**config.mk**
```make
export PLATFORM = asap7
export DESIGN_NAME = di_bus_arbiter_flat
export DESIGN_NICKNAME = d
export VERILOG_FILES = /design/src/rtl/di_bus_arbiter_if.sv /design/src/rtl/di_bus_arbiter.sv /design/src/flat_wrapper.sv
export SDC_FILE = /design/constraint.sdc
export NUM_CORES = 1
export LEC_CHECK = 0
export ABC_AREA = 1
export BUFFER_PORTS_ARGS = -buffer_cell BUFx2_ASAP7_75t_R
export CAP_MARGIN = 10
export CELL_PAD_IN_SITES_DETAIL_PLACEMENT = 1
export CELL_PAD_IN_SITES_GLOBAL_PLACEMENT = 1
export CORE_MARGIN = 1.5
export CORE_UTILIZATION = 19
export CORNER = TC
export CTS_BUF_LIST = BUFx16f_ASAP7_75t_R
export DETAILED_ROUTE_END_ITERATION = 8
export PLACE_DENSITY_LB_ADDON = 0.1
export SLEW_MARGIN = 20
export SYNTH_ARGS = -nofsm -noshare
export SYNTH_HDL_FRONTEND = slang
export SYNTH_SLANG_ARGS = --single-unit
export TNS_END_PERCENT = 30
```
**constraint.sdc**
```tcl
# times in ps, capacitances in fF
create_clock -name clk -period 310 [get_ports clk]
set_clock_uncertainty 5 [all_clocks]
set_input_delay 0 -clock clk [delete_from_list [all_inputs] [get_ports clk]]
set_output_delay 0 -clock clk [all_outputs]
set_load 2 [all_outputs]
```
**src/rtl/di_bus_arbiter_if.sv**
```systemverilog
// Host-side and device-side signal bundle of the di register bus arbiter.
// The arbiter connects through the slave modport; the surrounding hosts/device use master.
interface di_bus_arbiter_if #(
  parameter int N = 2
);
  // Handshake: a master holds its mode level for a whole transaction and issues
  // one-cycle strobes; a strobe completes only while the matching m_*_rdy is high,
  // and m_*_rdy stays low until that master owns the bus.
  logic [16*N-1:0] m_term_addr;
  logic [32*N-1:0] m_reg_addr;
  logic [32*N-1:0] m_len;
  logic [32*N-1:0] m_reg_datai;
  logic [N-1:0]    m_read_mode;
  logic [N-1:0]    m_write_mode;
  logic [N-1:0]    m_read_req;
  logic [N-1:0]    m_read;
  logic [N-1:0]    m_write;
  logic [N-1:0]    m_read_rdy;
  logic [N-1:0]    m_write_rdy;
  logic [31:0]     m_reg_datao;
  logic [16*N-1:0] m_transfer_status;

  logic [15:0]     di_term_addr;
  logic [31:0]     di_reg_addr;
  logic [31:0]     di_len;
  logic [31:0]     di_reg_datai;
  logic            di_read_mode;
  logic            di_write_mode;
  logic            di_read_req;
  logic            di_read;
  logic            di_write;
  logic            di_read_rdy;
  logic            di_write_rdy;
  logic [31:0]     di_reg_datao;
  logic [15:0]     di_transfer_status;

  logic            grant_valid;
  logic [2:0]      grant_id;
  logic [1:0]      dbg_state;

  modport slave (
    input  m_term_addr, m_reg_addr, m_len, m_reg_datai,
    input  m_read_mode, m_write_mode, m_read_req, m_read, m_write,
    output m_read_rdy, m_write_rdy, m_reg_datao, m_transfer_status,
    output di_term_addr, di_reg_addr, di_len, di_reg_datai,
    output di_read_mode, di_write_mode, di_read_req, di_read, di_write,
    input  di_read_rdy, di_write_rdy, di_reg_datao, di_transfer_status,
    output grant_valid, grant_id, dbg_state
  );

  modport master (
    output m_term_addr, m_reg_addr, m_len, m_reg_datai,
    output m_read_mode, m_write_mode, m_read_req, m_read, m_write,
    input  m_read_rdy, m_write_rdy, m_reg_datao, m_transfer_status,
    input  di_term_addr, di_reg_addr, di_len, di_reg_datai,
    input  di_read_mode, di_write_mode, di_read_req, di_read, di_write,
    output di_read_rdy, di_write_rdy, di_reg_datao, di_transfer_status,
    input  grant_valid, grant_id, dbg_state
  );
endinterface

```
**src/rtl/di_bus_arbiter.sv**
```systemverilog
// Round-robin arbiter sharing one di register bus between N host masters,
// with latching and replay of strobes a master issues while it is blocked.
module di_bus_arbiter #(
  parameter int N          = 2,
  parameter int GAP_CYCLES = 1
) (
  input logic               clk,
  input logic               reset_n,
  di_bus_arbiter_if.slave   bus
);

  typedef enum logic [1:0] {
    ST_IDLE = 2'd0,
    ST_OWN  = 2'd1,
    ST_GAP  = 2'd2
  } state_t;

  state_t       r_state;
  logic         r_grant_valid;
  logic [2:0]   r_grant_id;
  logic [2:0]   r_last_grant;
  logic [3:0]   r_gap_cnt;
  logic [N-1:0] r_pend_rreq;
  logic [N-1:0] r_pend_rd;
  logic [N-1:0] r_pend_wr;

  logic [N-1:0] w_active;
  logic [N-1:0] w_sel;
  logic         w_any;
  logic         w_owner_active;
  logic [2:0]   w_pick;
  logic [2:0]   w_pick_lo;
  logic [2:0]   w_pick_hi;
  logic         w_hi_found;

  assign w_active       = bus.m_read_mode | bus.m_write_mode;
  assign w_any          = |w_active;
  assign w_owner_active = |(w_active & w_sel);

  // Round-robin: first active index above the last grant, else wrap to the lowest.
  always_comb begin
    w_pick_lo  = 3'd0;
    w_pick_hi  = 3'd0;
    w_hi_found = 1'b0;
    for (int i = N - 1; i >= 0; i--) begin
      if (w_active[i]) begin
        w_pick_lo = 3'(i);
        if (3'(i) > r_last_grant) begin
          w_pick_hi  = 3'(i);
          w_hi_found = 1'b1;
        end
      end
    end
    w_pick = w_hi_found ? w_pick_hi : w_pick_lo;
  end

  always_comb begin
    w_sel = '0;
    for (int i = 0; i < N; i++) begin
      w_sel[i] = r_grant_valid && (r_grant_id == 3'(i));
    end
  end

  always_ff @(posedge clk or negedge reset_n) begin
    if (!reset_n) begin
      r_state       <= ST_IDLE;
      r_grant_valid <= 1'b0;
      r_grant_id    <= 3'd0;
      r_last_grant  <= 3'(N - 1);
      r_gap_cnt     <= 4'd0;
    end else begin
      case (r_state)
        ST_IDLE: begin
          if (w_any) begin
            r_state       <= ST_OWN;
            r_grant_valid <= 1'b1;
            r_grant_id    <= w_pick;
            r_last_grant  <= w_pick;
          end
        end
        ST_OWN: begin
          if (!w_owner_active) begin
            r_state       <= ST_GAP;
            r_grant_valid <= 1'b0;
            r_gap_cnt     <= 4'(GAP_CYCLES);
          end
        end
        ST_GAP: begin
          // The last gap cycle already arbitrates so the next owner appears right after it.
          if (r_gap_cnt <= 4'd1) begin
            r_gap_cnt <= 4'd0;
            if (w_any) begin
              r_state       <= ST_OWN;
              r_grant_valid <= 1'b1;
              r_grant_id    <= w_pick;
              r_last_grant  <= w_pick;
            end else begin
              r_state <= ST_IDLE;
            end
          end else begin
            r_gap_cnt <= r_gap_cnt - 4'd1;
          end
        end
        default: begin
          r_state       <= ST_IDLE;
          r_grant_valid <= 1'b0;
        end
      endcase
    end
  end

  // Flags clear on the owner's replay cycle and whenever their master goes inactive.
  always_ff @(posedge clk or negedge reset_n) begin
    if (!reset_n) begin
      r_pend_rreq <= '0;
      r_pend_rd   <= '0;
      r_pend_wr   <= '0;
    end else begin
      for (int i = 0; i < N; i++) begin
        if (!w_active[i] || w_sel[i]) begin
          r_pend_rreq[i] <= 1'b0;
          r_pend_rd[i]   <= 1'b0;
          r_pend_wr[i]   <= 1'b0;
        end else begin
          if (bus.m_read_req[i]) r_pend_rreq[i] <= 1'b1;
          if (bus.m_read[i])     r_pend_rd[i]   <= 1'b1;
          if (bus.m_write[i])    r_pend_wr[i]   <= 1'b1;
        end
      end
    end
  end

  logic [15:0]     w_term_addr;
  logic [31:0]     w_reg_addr;
  logic [31:0]     w_len;
  logic [31:0]     w_reg_datai;
  logic            w_read_mode;
  logic            w_write_mode;
  logic            w_read_req;
  logic            w_read;
  logic            w_write;
  logic [N-1:0]    w_read_rdy;
  logic [N-1:0]    w_write_rdy;
  logic [16*N-1:0] w_status;

  always_comb begin
    w_term_addr  = 16'h0;
    w_reg_addr   = 32'h0;
    w_len        = 32'h0;
    w_reg_datai  = 32'h0;
    w_read_mode  = 1'b0;
    w_write_mode = 1'b0;
    w_read_req   = 1'b0;
    w_read       = 1'b0;
    w_write      = 1'b0;
    w_read_rdy   = '0;
    w_write_rdy  = '0;
    w_status     = '0;
    for (int i = 0; i < N; i++) begin
      if (w_sel[i]) begin
        w_term_addr  = bus.m_term_addr[16*i +: 16];
        w_reg_addr   = bus.m_reg_addr[32*i +: 32];
        w_len        = bus.m_len[32*i +: 32];
        w_reg_datai  = bus.m_reg_datai[32*i +: 32];
        w_read_mode  = bus.m_read_mode[i];
        w_write_mode = bus.m_write_mode[i];
        w_read_req   = bus.m_read_req[i] | r_pend_rreq[i];
        w_read       = bus.m_read[i]     | r_pend_rd[i];
        w_write      = bus.m_write[i]    | r_pend_wr[i];
        w_read_rdy[i]         = bus.di_read_rdy;
        w_write_rdy[i]        = bus.di_write_rdy;
        w_status[16*i +: 16]  = bus.di_transfer_status;
      end
    end
  end

  assign bus.di_term_addr      = w_term_addr;
  assign bus.di_reg_addr       = w_reg_addr;
  assign bus.di_len            = w_len;
  assign bus.di_reg_datai      = w_reg_datai;
  assign bus.di_read_mode      = w_read_mode;
  assign bus.di_write_mode     = w_write_mode;
  assign bus.di_read_req       = w_read_req;
  assign bus.di_read           = w_read;
  assign bus.di_write          = w_write;
  assign bus.m_read_rdy        = w_read_rdy;
  assign bus.m_write_rdy       = w_write_rdy;
  assign bus.m_transfer_status = w_status;
  assign bus.m_reg_datao       = bus.di_reg_datao;
  assign bus.grant_valid       = r_grant_valid;
  assign bus.grant_id          = r_grant_id;
  assign bus.dbg_state         = r_state;

endmodule
```
**src/flat_wrapper.sv**
```systemverilog
// flat-port wrapper written by rule: the top's interface ports become plain ports
module di_bus_arbiter_flat 
#(
  parameter int N          = 2,
  parameter int GAP_CYCLES = 1
)
  (clk, reset_n, bus_m_term_addr, bus_m_reg_addr, bus_m_len, bus_m_reg_datai, bus_m_read_mode, bus_m_write_mode, bus_m_read_req, bus_m_read, bus_m_write, bus_m_read_rdy, bus_m_write_rdy, bus_m_reg_datao, bus_m_transfer_status, bus_di_term_addr, bus_di_reg_addr, bus_di_len, bus_di_reg_datai, bus_di_read_mode, bus_di_write_mode, bus_di_read_req, bus_di_read, bus_di_write, bus_di_read_rdy, bus_di_write_rdy, bus_di_reg_datao, bus_di_transfer_status, bus_grant_valid, bus_grant_id, bus_dbg_state);
  di_bus_arbiter_if #(.N(N)) bus_i ();
  input logic clk;
  input logic reset_n;
  input wire logic [$bits(bus_i.m_term_addr)-1:0] bus_m_term_addr;
  input wire logic [$bits(bus_i.m_reg_addr)-1:0] bus_m_reg_addr;
  input wire logic [$bits(bus_i.m_len)-1:0] bus_m_len;
  input wire logic [$bits(bus_i.m_reg_datai)-1:0] bus_m_reg_datai;
  input wire logic [$bits(bus_i.m_read_mode)-1:0] bus_m_read_mode;
  input wire logic [$bits(bus_i.m_write_mode)-1:0] bus_m_write_mode;
  input wire logic [$bits(bus_i.m_read_req)-1:0] bus_m_read_req;
  input wire logic [$bits(bus_i.m_read)-1:0] bus_m_read;
  input wire logic [$bits(bus_i.m_write)-1:0] bus_m_write;
  output wire logic [$bits(bus_i.m_read_rdy)-1:0] bus_m_read_rdy;
  output wire logic [$bits(bus_i.m_write_rdy)-1:0] bus_m_write_rdy;
  output wire logic [$bits(bus_i.m_reg_datao)-1:0] bus_m_reg_datao;
  output wire logic [$bits(bus_i.m_transfer_status)-1:0] bus_m_transfer_status;
  output wire logic [$bits(bus_i.di_term_addr)-1:0] bus_di_term_addr;
  output wire logic [$bits(bus_i.di_reg_addr)-1:0] bus_di_reg_addr;
  output wire logic [$bits(bus_i.di_len)-1:0] bus_di_len;
  output wire logic [$bits(bus_i.di_reg_datai)-1:0] bus_di_reg_datai;
  output wire logic [$bits(bus_i.di_read_mode)-1:0] bus_di_read_mode;
  output wire logic [$bits(bus_i.di_write_mode)-1:0] bus_di_write_mode;
  output wire logic [$bits(bus_i.di_read_req)-1:0] bus_di_read_req;
  output wire logic [$bits(bus_i.di_read)-1:0] bus_di_read;
  output wire logic [$bits(bus_i.di_write)-1:0] bus_di_write;
  input wire logic [$bits(bus_i.di_read_rdy)-1:0] bus_di_read_rdy;
  input wire logic [$bits(bus_i.di_write_rdy)-1:0] bus_di_write_rdy;
  input wire logic [$bits(bus_i.di_reg_datao)-1:0] bus_di_reg_datao;
  input wire logic [$bits(bus_i.di_transfer_status)-1:0] bus_di_transfer_status;
  output wire logic [$bits(bus_i.grant_valid)-1:0] bus_grant_valid;
  output wire logic [$bits(bus_i.grant_id)-1:0] bus_grant_id;
  output wire logic [$bits(bus_i.dbg_state)-1:0] bus_dbg_state;
  assign bus_i.m_term_addr = bus_m_term_addr;
  assign bus_i.m_reg_addr = bus_m_reg_addr;
  assign bus_i.m_len = bus_m_len;
  assign bus_i.m_reg_datai = bus_m_reg_datai;
  assign bus_i.m_read_mode = bus_m_read_mode;
  assign bus_i.m_write_mode = bus_m_write_mode;
  assign bus_i.m_read_req = bus_m_read_req;
  assign bus_i.m_read = bus_m_read;
  assign bus_i.m_write = bus_m_write;
  assign bus_m_read_rdy = bus_i.m_read_rdy;
  assign bus_m_write_rdy = bus_i.m_write_rdy;
  assign bus_m_reg_datao = bus_i.m_reg_datao;
  assign bus_m_transfer_status = bus_i.m_transfer_status;
  assign bus_di_term_addr = bus_i.di_term_addr;
  assign bus_di_reg_addr = bus_i.di_reg_addr;
  assign bus_di_len = bus_i.di_len;
  assign bus_di_reg_datai = bus_i.di_reg_datai;
  assign bus_di_read_mode = bus_i.di_read_mode;
  assign bus_di_write_mode = bus_i.di_write_mode;
  assign bus_di_read_req = bus_i.di_read_req;
  assign bus_di_read = bus_i.di_read;
  assign bus_di_write = bus_i.di_write;
  assign bus_i.di_read_rdy = bus_di_read_rdy;
  assign bus_i.di_write_rdy = bus_di_write_rdy;
  assign bus_i.di_reg_datao = bus_di_reg_datao;
  assign bus_i.di_transfer_status = bus_di_transfer_status;
  assign bus_grant_valid = bus_i.grant_valid;
  assign bus_grant_id = bus_i.grant_id;
  assign bus_dbg_state = bus_i.dbg_state;
  di_bus_arbiter #(.N(N), .GAP_CYCLES(GAP_CYCLES)) u_core (.clk(clk), .reset_n(reset_n), .bus(bus_i));
endmodule
```
==> flow_summary.toml, run 1 <==
[global_route]
grt_max_degree = 92
grt_first_pass_wirelength_um = 3570
first_global_vias = 5355
grt-ovfl-total = 0
grtUsageTotal_pct = 10.2

[hold_path]
min_path_type = "in -> reg"

[power_and_ir_drop]
leakagePower_nw = 61.0
powerDensity_mw_per_mm2 = 17700
vdd_drop_max_uv = 3940
power_mw = 1.26

[drt]
vias_per_cell = 6.41
m3_length_um = 985
vias = 5343
totalWireLength_um = 2670
wire_per_inst_um = 3.20
antenna_left = 0
drt_pass1_iterations = 4
drt-initial-drc-count = 62
m4_wirelength_um = 538
post-route-drc-count = 0
wl_m2_um = 761

[timing]
period_share_pct = 97.5
setup_viol = 0
rsz0062_at_grt = "no"
tightest_slew_ps = 190
final-hold-violation-count = 0
fmax_mhz = 3310
slew_headroom_pct = 40.6
worst_hold_slack_ps = 3.65
setup_tns_ps = 0
maxSlewViolCount = 0
setup_ws_ps = 7.80
fin_crit_ps = 302

[synthesis]
syn_area_um2 = 37.5
synth_area_leader_cell = "AO22x1"
yosysTopAreaCellShare_pct = 22.4
synth_simple_gate_area_share_pct = 21.4
yosys_warnings = 1
synth-xor-area-share_pct = 0
synth.top_cells.by_area = "AO22x1, AO22x2, DFFASRHQNx1"
ys_seq_area_share_pct = 15.2
postSynthRegisterBits = 15
synth-compound-area-share_pct = 47.6
synth_comb_area_leader = "compound AO/OA/AOI/OAI gates"
yosys.area_share.adder_pct = 0
avgSynthCellArea_um2 = 0.120
synthDistinctLibCells = 26
syn-instance-count = 313

[layout]
fill_cells = 1331
final_common_cell = "BUFx2"
fin_nets = 1019
final_cells = 834
stdcell_area_um2 = 71.3
antennaDiodeCount = 0
layout-drive-gt1-share_pct = 76.6
layout_common_cells = "BUFx2, AO22x1, AO22x2"
area_growth_pct = 90.3
fin_util_pct = 37.0

[die]
die_w_um = 17.0
ios = 477
die_area_um2 = 290
fp.dieH_um = 17.0
num_rows = 51
initial_core_util_pct = 19.5
core_area_um2 = 193

[critical_path]
arrival_ps = 297
rrSetupSlack_ps = 71
worst-path-max-fanout = 91
cp_slowest_stage_delay_ps = 78
cp_top_family = "flip-flops"
startpoint_type = "flip-flop"
slowest_stage = "DFFASRHQNx1"
required_ps = 305
critPathBufInv = 2
worstSetupPathType = "reg -> out"
critPathCaptureType = "output port"
cp_cell_sequence = "NOR2x2 > BUFx6f > AO22x2 > BUFx2"

[clock_tree]
cts.path.max_buffers = 2
cts_buffers = 3
cts_max_level = 1
cts_root_buffer = "BUFx16f"
post_cts_resized = 0
clock_latency_ps = 36
cts.sinks = 15
cts.clk_slew.worst_paths_ps = 9
cts_tree = "done"

[placed_design]
place_congestion = 0.587
dp_hpwl_um = 2290
placed_cells = 785
placed_area_um2 = 67.0
place_ws_ps = 54.5
portBuffers = 410

[job]
maxCapViolCount = 0

[outcome]
status = "complete, no violations"
[repair_timing]
item	in CTS	in global routing
endpoints found under the hold margin	53	0
setup buffers	0	4
endpoints found under the setup margin	0	51
hold buffers	41	0
[per-layer routing]
| layer | global-route usage (%) | vias to the layer above |
|---|---|---|
| M1 | - | 1948 |
| M4 | 9.47 | 279 |
| M6 | 0 | 0 |
| M2 | 17.0 | 2520 |
| M5 | 7.17 | 2 |
| M7 | 0 | - |
| M3 | 17.5 | 594 |
[where the power goes]
part / internal [mW] / switching, mW / total, mW / leakage (nW)
Sequential: 0.0819 / 0.0141 / 0.0960 / 2.53
Clock: 0.0674 / 0.0247 / 0.0922 / 1.56
Combinational: 0.504 / 0.568 / 1.07 / 56.9
[layout make-up]
type | count | area (um2) | area share (%)
tie cells | 17 | 0.744 | 1.04
clock buffers | 3 | 0.962 | 1.35
multi-input cells | 215 | 25.9 | 36.2
clock inverters | 1 | 0.0437 | 0.0613
repair buffers | 464 | 34.2 | 47.9
inverters | 17 | 0.875 | 1.23
flip-flops and latches | 15 | 5.69 | 7.97
well taps | 102 | 2.97 | 4.17
[cells in the mapped netlist]
| cell | count |
|---|---|
| OR3x1 | 1 |
| BUFx12f | 1 |
| NOR2x2 | 6 |
| TIELOx1 | 1 |
| AND3x1 | 18 |
| OA21x2 | 7 |
| INVx4 | 2 |
| AOI21x1 | 4 |
| AND3x4 | 1 |
| OAI21x1 | 3 |
| OAI22x1 | 3 |
| AO22x2 | 50 |
| OR2x2 | 1 |
| INVx2 | 3 |
| BUFx2 | 55 |
| NOR2x1 | 14 |
| AO22x1 | 64 |
| AO21x1 | 2 |
| NAND3x1 | 2 |
| TIEHIx1 | 1 |
| NAND2x2 | 4 |
| INVx1 | 12 |
| AND2x2 | 20 |
| BUFx3 | 8 |
| DFFASRHQNx1 | 15 |
| NAND2x1 | 15 |
[sequential cells by signal, summed over array words and instances (netlist names)]
name / count
u_core.r_gap_cnt: 4
u_core.bus.grant_valid: 1
u_core.r_pend_rd: 2
u_core.r_pend_wr: 2
u_core.bus.grant_id: 1
u_core.r_pend_rreq: 2
u_core.r_last_grant: 1
u_core.bus.dbg_state: 2
[worst register-to-register path, stage by stage, from the launching register on]
cell         delay (ps)
DFFASRHQNx1          53
BUFx3                28
BUFx3                23
INVx4                11
NAND2x2              16
NOR2x2               19
NOR2x2               19
AOI21x1              20
NAND2x1              14
NAND2x1              12
[final timing paths]
path                                                end              startpoint  cells after the start
worst max register to register      u_core.r_gap_cnt[1]  u_core.bus.grant_valid                      9
min in group asynchronous       u_core.bus.dbg_state[0]                 reset_n                      4
max in group asynchronous        u_core.r_last_grant[0]                 reset_n                      4
worst min-delay path                u_core.r_pend_rd[1]           bus_m_read[1]                      3
worst max-delay path                     bus_di_len[26]  u_core.bus.grant_id[0]                      4
worst min register to register   u_core.r_last_grant[0]  u_core.r_last_grant[0]                      2
[cells by family (layout without fill, tap and decap cells)]
| logic type | count (synthesis) | after routing |
|---|---|---|
| AO/OA/AOI/OAI | 133 | 133 |
| buffers and inverters | 81 | 485 |
| flip-flops | 15 | 15 |
| other | 2 | 17 |
| AND/OR/NAND/NOR | 82 | 82 |
Note: power is estimated with default switching activity, not from simulation.
==> run 2, diff against run 1 <==
--- a/config.mk
+++ b/config.mk
@@ -15,7 +15,9 @@
 export CORNER = TC
 export CTS_BUF_LIST = BUFx16f_ASAP7_75t_R
 export DETAILED_ROUTE_END_ITERATION = 8
-export PLACE_DENSITY_LB_ADDON = 0.1
+export HOLD_SLACK_MARGIN = 10.0
+export PLACE_DENSITY = 0.94
+export REMOVE_ABC_BUFFERS = 1
 export SLEW_MARGIN = 20
 export SYNTH_ARGS = -nofsm -noshare
 export SYNTH_HDL_FRONTEND = slang
==> run 2 against run 1 <==
  * Die area unchanged
  * First-iteration DRC count increased by 79%
  * Sequential power decreased by 0.7%
  * Utilization increased by 0.29 points
  * Cell count increased by 0.72%
  * Non-clock buffer count increased by 5
  * Clock power about the same
  * Register-to-register slack got worse by 33 ps
  * Count of clock-buffer cells in the layout unchanged
  * Design area increased by 0.78%
  * Global-route usage about the same
  * Worst setup slack improved by 6.2 ps
==> flow_summary.toml, run 2 (synthesized netlist as in run 1, its figures left out) <==
[critical_path]
reg2reg_from = "u_core.bus.grant_valid"
worst-path-max-fanout = 54
cp_slowest_stage_delay_ps = 67
worstSetupPathType = "reg -> out"
arrival_ps = 291
crit_top_cell = "BUFx6f"
crit_start = "u_core.bus.grant_id[0]"
cp_cell_sequence = "BUFx6f > NOR2x2 > BUFx6f > AO22x2 > BUFx2"
required_ps = 305
cp_top_family = "buffers and inverters"
critPathCaptureType = "output port"
critPathBufInv = 3
startpoint_type = "flip-flop"
slowest_stage = "DFFASRHQNx1"

[drt]
drt_pass1_iterations = 3
vias = 5573
wire_per_inst_um = 3.20
totalWireLength_um = 2690
post-route-drc-count = 0
antenna_left = 0
vias_per_cell = 6.63
drt-initial-drc-count = 111

[die]
die_area_um2 = 290
die_w_um = 17.0
core_area_um2 = 193
ios = 477
initial_core_util_pct = 19.5
fp.dieH_um = 17.0
num_rows = 51

[timing]
maxSlewViolCount = 0
fin_crit_ps = 296
period_share_pct = 95.5
setup_ws_ps = 14.0
setup_viol = 0
tightest_slew_ps = 97.9
slew_headroom_pct = 69.4
final-hold-violation-count = 0
fmax_mhz = 3380
rsz0062_at_grt = "no"

[layout]
layout-drive-gt1-share_pct = 76.7
final_common_cell = "BUFx2"
stdcell_area_um2 = 71.9
fin_nets = 1025
area_growth_pct = 91.8
largest_reg_flops = 4
fill_cells = 1327
layout_common_cells = "BUFx2, AO22x1, AO22x2"
fin_util_pct = 37.3
largest-register = "u_core.r_gap_cnt"
antennaDiodeCount = 0
regArea_um2 = 5.69
multi_input_area_um2 = 25.9

[clock_tree]
cts_root_buffer = "BUFx16f"
cts_buffers = 3
cts.path.max_buffers = 2
cts_max_level = 1
cts.sinks = 15
cts_tree = "done"
clock_latency_ps = 36
cts.clk_slew.worst_paths_ps = 9

[placed_design]
place_ws_ps = 30.7
placed_area_um2 = 66.8
portBuffers = 410
place_congestion = 0.574
dp_hpwl_um = 2210

[global_route]
grt-ovfl-total = 0
grtUsageTotal_pct = 10.2
first_global_vias = 5389
grt_max_degree = 55
grt_first_pass_wirelength_um = 3560

[job]
maxCapViolCount = 0

[power_and_ir_drop]
power_mw = 1.27
vdd_drop_max_uv = 3420
leakagePower_nw = 61.6
powerDensity_mw_per_mm2 = 17700

[outcome]
status = "complete, no violations"

[hold_path]
min_path_type = "in -> out"
min_from = "bus_di_reg_datao[18]"
-- run 2: per-stage QoR --
stage          instances  hold WS (ps)  TNS, ps
2_1_floorplan        264         -31.7    -6113
3_3_place_gp         782         -4.94        0
3_5_place_dp         782         -4.94        0
4_1_cts              839          12.6        0
5_1_grt              840          12.8        0
6_report             840          12.4        0
-- run 2: metal layers --
metal / wire length (um) / track usage [%] / part of all wire [%] / up-vias
M1: - / - / - / 1961
M2: 733 / 16.6 / 27 / 2668
M3: 1020 / 17.7 / 38 / 575
M4: 497 / 8.53 / 18 / 353
M5: 426 / 7.94 / 16 / 10
M6: 11 / 0.414 / 0.41 / 6
M7: 0 / 0 / 0 / -
-- run 2: worst paths after layout --
path / end / slack [ps] / depth (start not counted)
min in group asynchronous: u_core.r_pend_wr[0] / 16 / 4
setup / recovery: bus_di_len[10] / 14 / 5
max in group asynchronous: u_core.r_last_grant[0] / 244 / 4
hold reg to reg: u_core.r_last_grant[0] / 63 / 2
setup reg to reg: u_core.r_gap_cnt[3] / 38 / 8
hold / removal: bus_m_reg_datao[18] / 12 / 1
-- run 2: final cells by class --
class / count / area share [%]
timing repair buffer: 469 / 48.2
multi-input combinational: 216 / 36.1
sequential: 15 / 7.91
tap: 102 / 4.14
clock buffer: 3 / 1.34
inverter: 17 / 1.22
tie: 17 / 1.03
clock inverter: 1 / 0.0609
-- run 2: report_power, final --
| part | internal [mW] | switching [mW] | leakage (nW) |
|---|---|---|---|
| clock network | 0.0674 | 0.0251 | 1.56 |
| logic | 0.504 | 0.579 | 57.5 |
| registers | 0.0819 | 0.0134 | 2.53 |
-- run 2: timing repair --
item                                    CTS  global route
setup buffers                             5             1
gates cloned                              1             0
endpoints found under the setup margin   48            21
hold buffers                             47             0
hold endpoints to repair                 53             0
pin swaps                                 1             0
resized for setup                         0             0
==> run 3, diff against run 2 <==
--- a/config.mk
+++ b/config.mk
@@ -5,18 +5,17 @@
 export SDC_FILE = /design/constraint.sdc
 export NUM_CORES = 1
 export LEC_CHECK = 0
-export ABC_AREA = 1
 export BUFFER_PORTS_ARGS = -buffer_cell BUFx2_ASAP7_75t_R
 export CAP_MARGIN = 10
 export CELL_PAD_IN_SITES_DETAIL_PLACEMENT = 1
 export CELL_PAD_IN_SITES_GLOBAL_PLACEMENT = 1
 export CORE_MARGIN = 1.5
-export CORE_UTILIZATION = 19
+export CORE_UTILIZATION = 23
 export CORNER = TC
-export CTS_BUF_LIST = BUFx16f_ASAP7_75t_R
+export CTS_BUF_LIST = BUFx2_ASAP7_75t_R
 export DETAILED_ROUTE_END_ITERATION = 8
 export HOLD_SLACK_MARGIN = 10.0
-export PLACE_DENSITY = 0.94
+export PLACE_DENSITY = 0.95
 export REMOVE_ABC_BUFFERS = 1
 export SLEW_MARGIN = 20
 export SYNTH_ARGS = -nofsm -noshare
==> run 3 against run 2 <==
  * The run now ends with negative setup slack unresolved
  * First-iteration DRC count down 48%
  * Largest cell class is now multi-input gates
  * Routed wire length rose by 3.9%
  * Clock power is 65% lower
==> flow_summary.toml, run 3 <==
[timing]
setup_ws_ps = -1.07
setup_tns_ps = -1.80
worst_hold_slack_ps = 13.0
period_share_pct = 100
maxSlewViolCount = 0
slew_headroom_pct = 55.6
tightest_slew_ps = 142
setup_viol = 5
final-hold-violation-count = 0
rsz0062_at_grt = "yes"
fin_crit_ps = 311
fmax_mhz = 3210

[layout]
antennaDiodeCount = 0
regArea_um2 = 5.69
stdcell_area_um2 = 85.4
layout-drive-gt1-share_pct = 78.2
fill_cells = 1589
multi_input_area_um2 = 39.6
final_cells = 1062
layout_common_cells = "BUFx2, AND2x2, AO21x1"
final_common_cell = "BUFx2"
largest_reg_flops = 4
largest-register = "u_core.r_gap_cnt"
fin_nets = 1241
area_growth_pct = 68.5

[synthesis]
async_reset_ff_share_pct = 100
avgSynthCellArea_um2 = 0.0935
synth.top_cells.by_area = "AND2x2, AO21x1, BUFx2"
synth_most_common_cell = "AND2x2"
yosys_warnings = 1
ys.flop_type = "DFFASRHQNx1"
ys_seq_area_share_pct = 11.2
postSynthRegisterBits = 15
syn-instance-count = 542
synth_area_leader_cell = "AND2x2"
synthTopCellsByCount = "AND2x2, AO21x1, BUFx2, AND3x1, DFFASRHQNx1"
yosysTopAreaCellShare_pct = 43.0
synthDistinctLibCells = 21
syn_area_um2 = 50.7

[placed_design]
place_ws_ps = 43.3
portBuffers = 410
place_congestion = 0.596
dp_hpwl_um = 2250
placed_cells = 1002
placed_area_um2 = 79.7

[critical_path]
setup.worst_path.end = "bus_di_reg_datai[2]"
ff2ff_path_depth = 6
worst-path-max-fanout = 54
startpoint_type = "flip-flop"
critPathCaptureType = "output port"
crit_start = "u_core.bus.grant_id[0]"
critPathBufInv = 3
reg2reg_to = "u_core.r_gap_cnt[3]"
slowest_stage = "DFFASRHQNx1"
required_ps = 305
crit_cells = 6
cp_cell_sequence = "BUFx3 > BUFx6f > AND2x4 > AO21x1 > AND2x2 > BUFx2"
cp_top_family = "buffers and inverters"
reg2reg_from = "u_core.bus.grant_id[0]"
arrival_ps = 306
worstSetupPathType = "reg -> out"
rrSetupSlack_ps = 41
cp_slowest_stage_delay_ps = 65

[drt]
post-route-drc-count = 0
totalWireLength_um = 2790
drt-initial-drc-count = 58
vias_per_cell = 6.33
m3_length_um = 1130
m4_wirelength_um = 469
antenna_left = 0
wire_per_inst_um = 2.63
drt_pass1_iterations = 4
wl_m2_um = 840
vias = 6722

[die]
initial_core_util_pct = 23.5
core_area_um2 = 216
die_w_um = 17.8
die_area_um2 = 318
ios = 477
fp.dieH_um = 17.8
num_rows = 54

[hold_path]
min_path_type = "in -> out"
min_path_cells = 1

[clock_tree]
cts_tree = "done"
cts.sinks = 15
cts_max_level = 1
cts_root_buffer = "BUFx2"
clock_latency_ps = 44
cts.clk_slew.worst_paths_ps = 27
cts.path.max_buffers = 2
cts_buffers = 3

[global_route]
grtUsageTotal_pct = 9.74
grt-ovfl-total = 0
first_global_vias = 6713
grt_max_degree = 73
grt_first_pass_wirelength_um = 3980

[job]
maxCapViolCount = 0

[power_and_ir_drop]
leakagePower_nw = 77.9
vdd_drop_max_uv = 5650
powerDensity_mw_per_mm2 = 19700

[outcome]
violations = "negative setup slack"
status = "complete, but fails checks"
## run 3: kinds of logic (layout without fill, tap and decap cells)
kind of cell	Yosys count	in the layout	synth area share (%)
other	2	17	0.173
AND/OR/NAND/NOR	300	300	52.0
XOR/XNOR	1	1	0.316
flip-flops	15	15	11.2
AO/OA/AOI/OAI	133	133	23.9
buffers and inverters	91	488	12.4
## run 3: how the worst min path moves through the flow
| stage | from | endpoint | slack, ps |
|---|---|---|---|
| after floorplan | reset_n | u_core.r_last_grant[0] | -32 |
| after global placement | bus_di_reg_datao[0] | bus_m_reg_datao[0] | -5 |
| after detailed placement | bus_di_reg_datao[0] | bus_m_reg_datao[0] | -5 |
| after CTS | reset_n | u_core.r_pend_wr[1] | 13 |
| after global routing | bus_di_reg_datao[1] | bus_m_reg_datao[1] | 13 |
| final | bus_di_reg_datao[28] | bus_m_reg_datao[28] | 13 |
## run 3: area by class of cell
class | count | area share (%)
tie | 17 | 0.871
inverter | 12 | 0.717
clock buffer | 4 | 0.341
multi-input combinational | 434 | 46.4
timing repair buffer | 472 | 41.4
sequential | 15 | 6.66
tap | 108 | 3.69
## run 3: power by group
group          internal, mW  switching (mW)
sequential           0.0864          0.0247
combinational         0.830           0.712
clock                0.0131          0.0190
total                 0.929           0.756
## run 3: per-stage QoR
| step | util [%] | total power, mW |
|---|---|---|
| 5_1_grt | 39.6 | 1.76 |
| 3_3_place_gp | 36.9 | 1.57 |
| 4_1_cts | 39.0 | 1.66 |
| 6_report | 39.6 | 1.69 |
| 2_1_floorplan | - | 0.961 |
| 3_5_place_dp | 36.9 | 1.59 |
## run 3: routing by layer
| metal | part of all wire [%] | GRT usage, % | up-vias |
|---|---|---|---|
| M7 | 0 | 0 | - |
| M6 | 0.32 | 0.288 | 0 |
| M5 | 12 | 6.40 | 12 |
| M4 | 17 | 7.66 | 301 |
| M3 | 40 | 17.2 | 640 |
| M2 | 30 | 17.2 | 3254 |
| M1 | - | - | 2515 |
## run 3: repair_timing
item | CTS | global route
hold buffers | 51 | 0
endpoints found under the hold margin | 53 | 0
setup buffers | 4 | 0
pin swaps | 0 | 16
resized for setup | 1 | 27
setup endpoints to repair | 78 | 89
gates cloned | 1 | 0
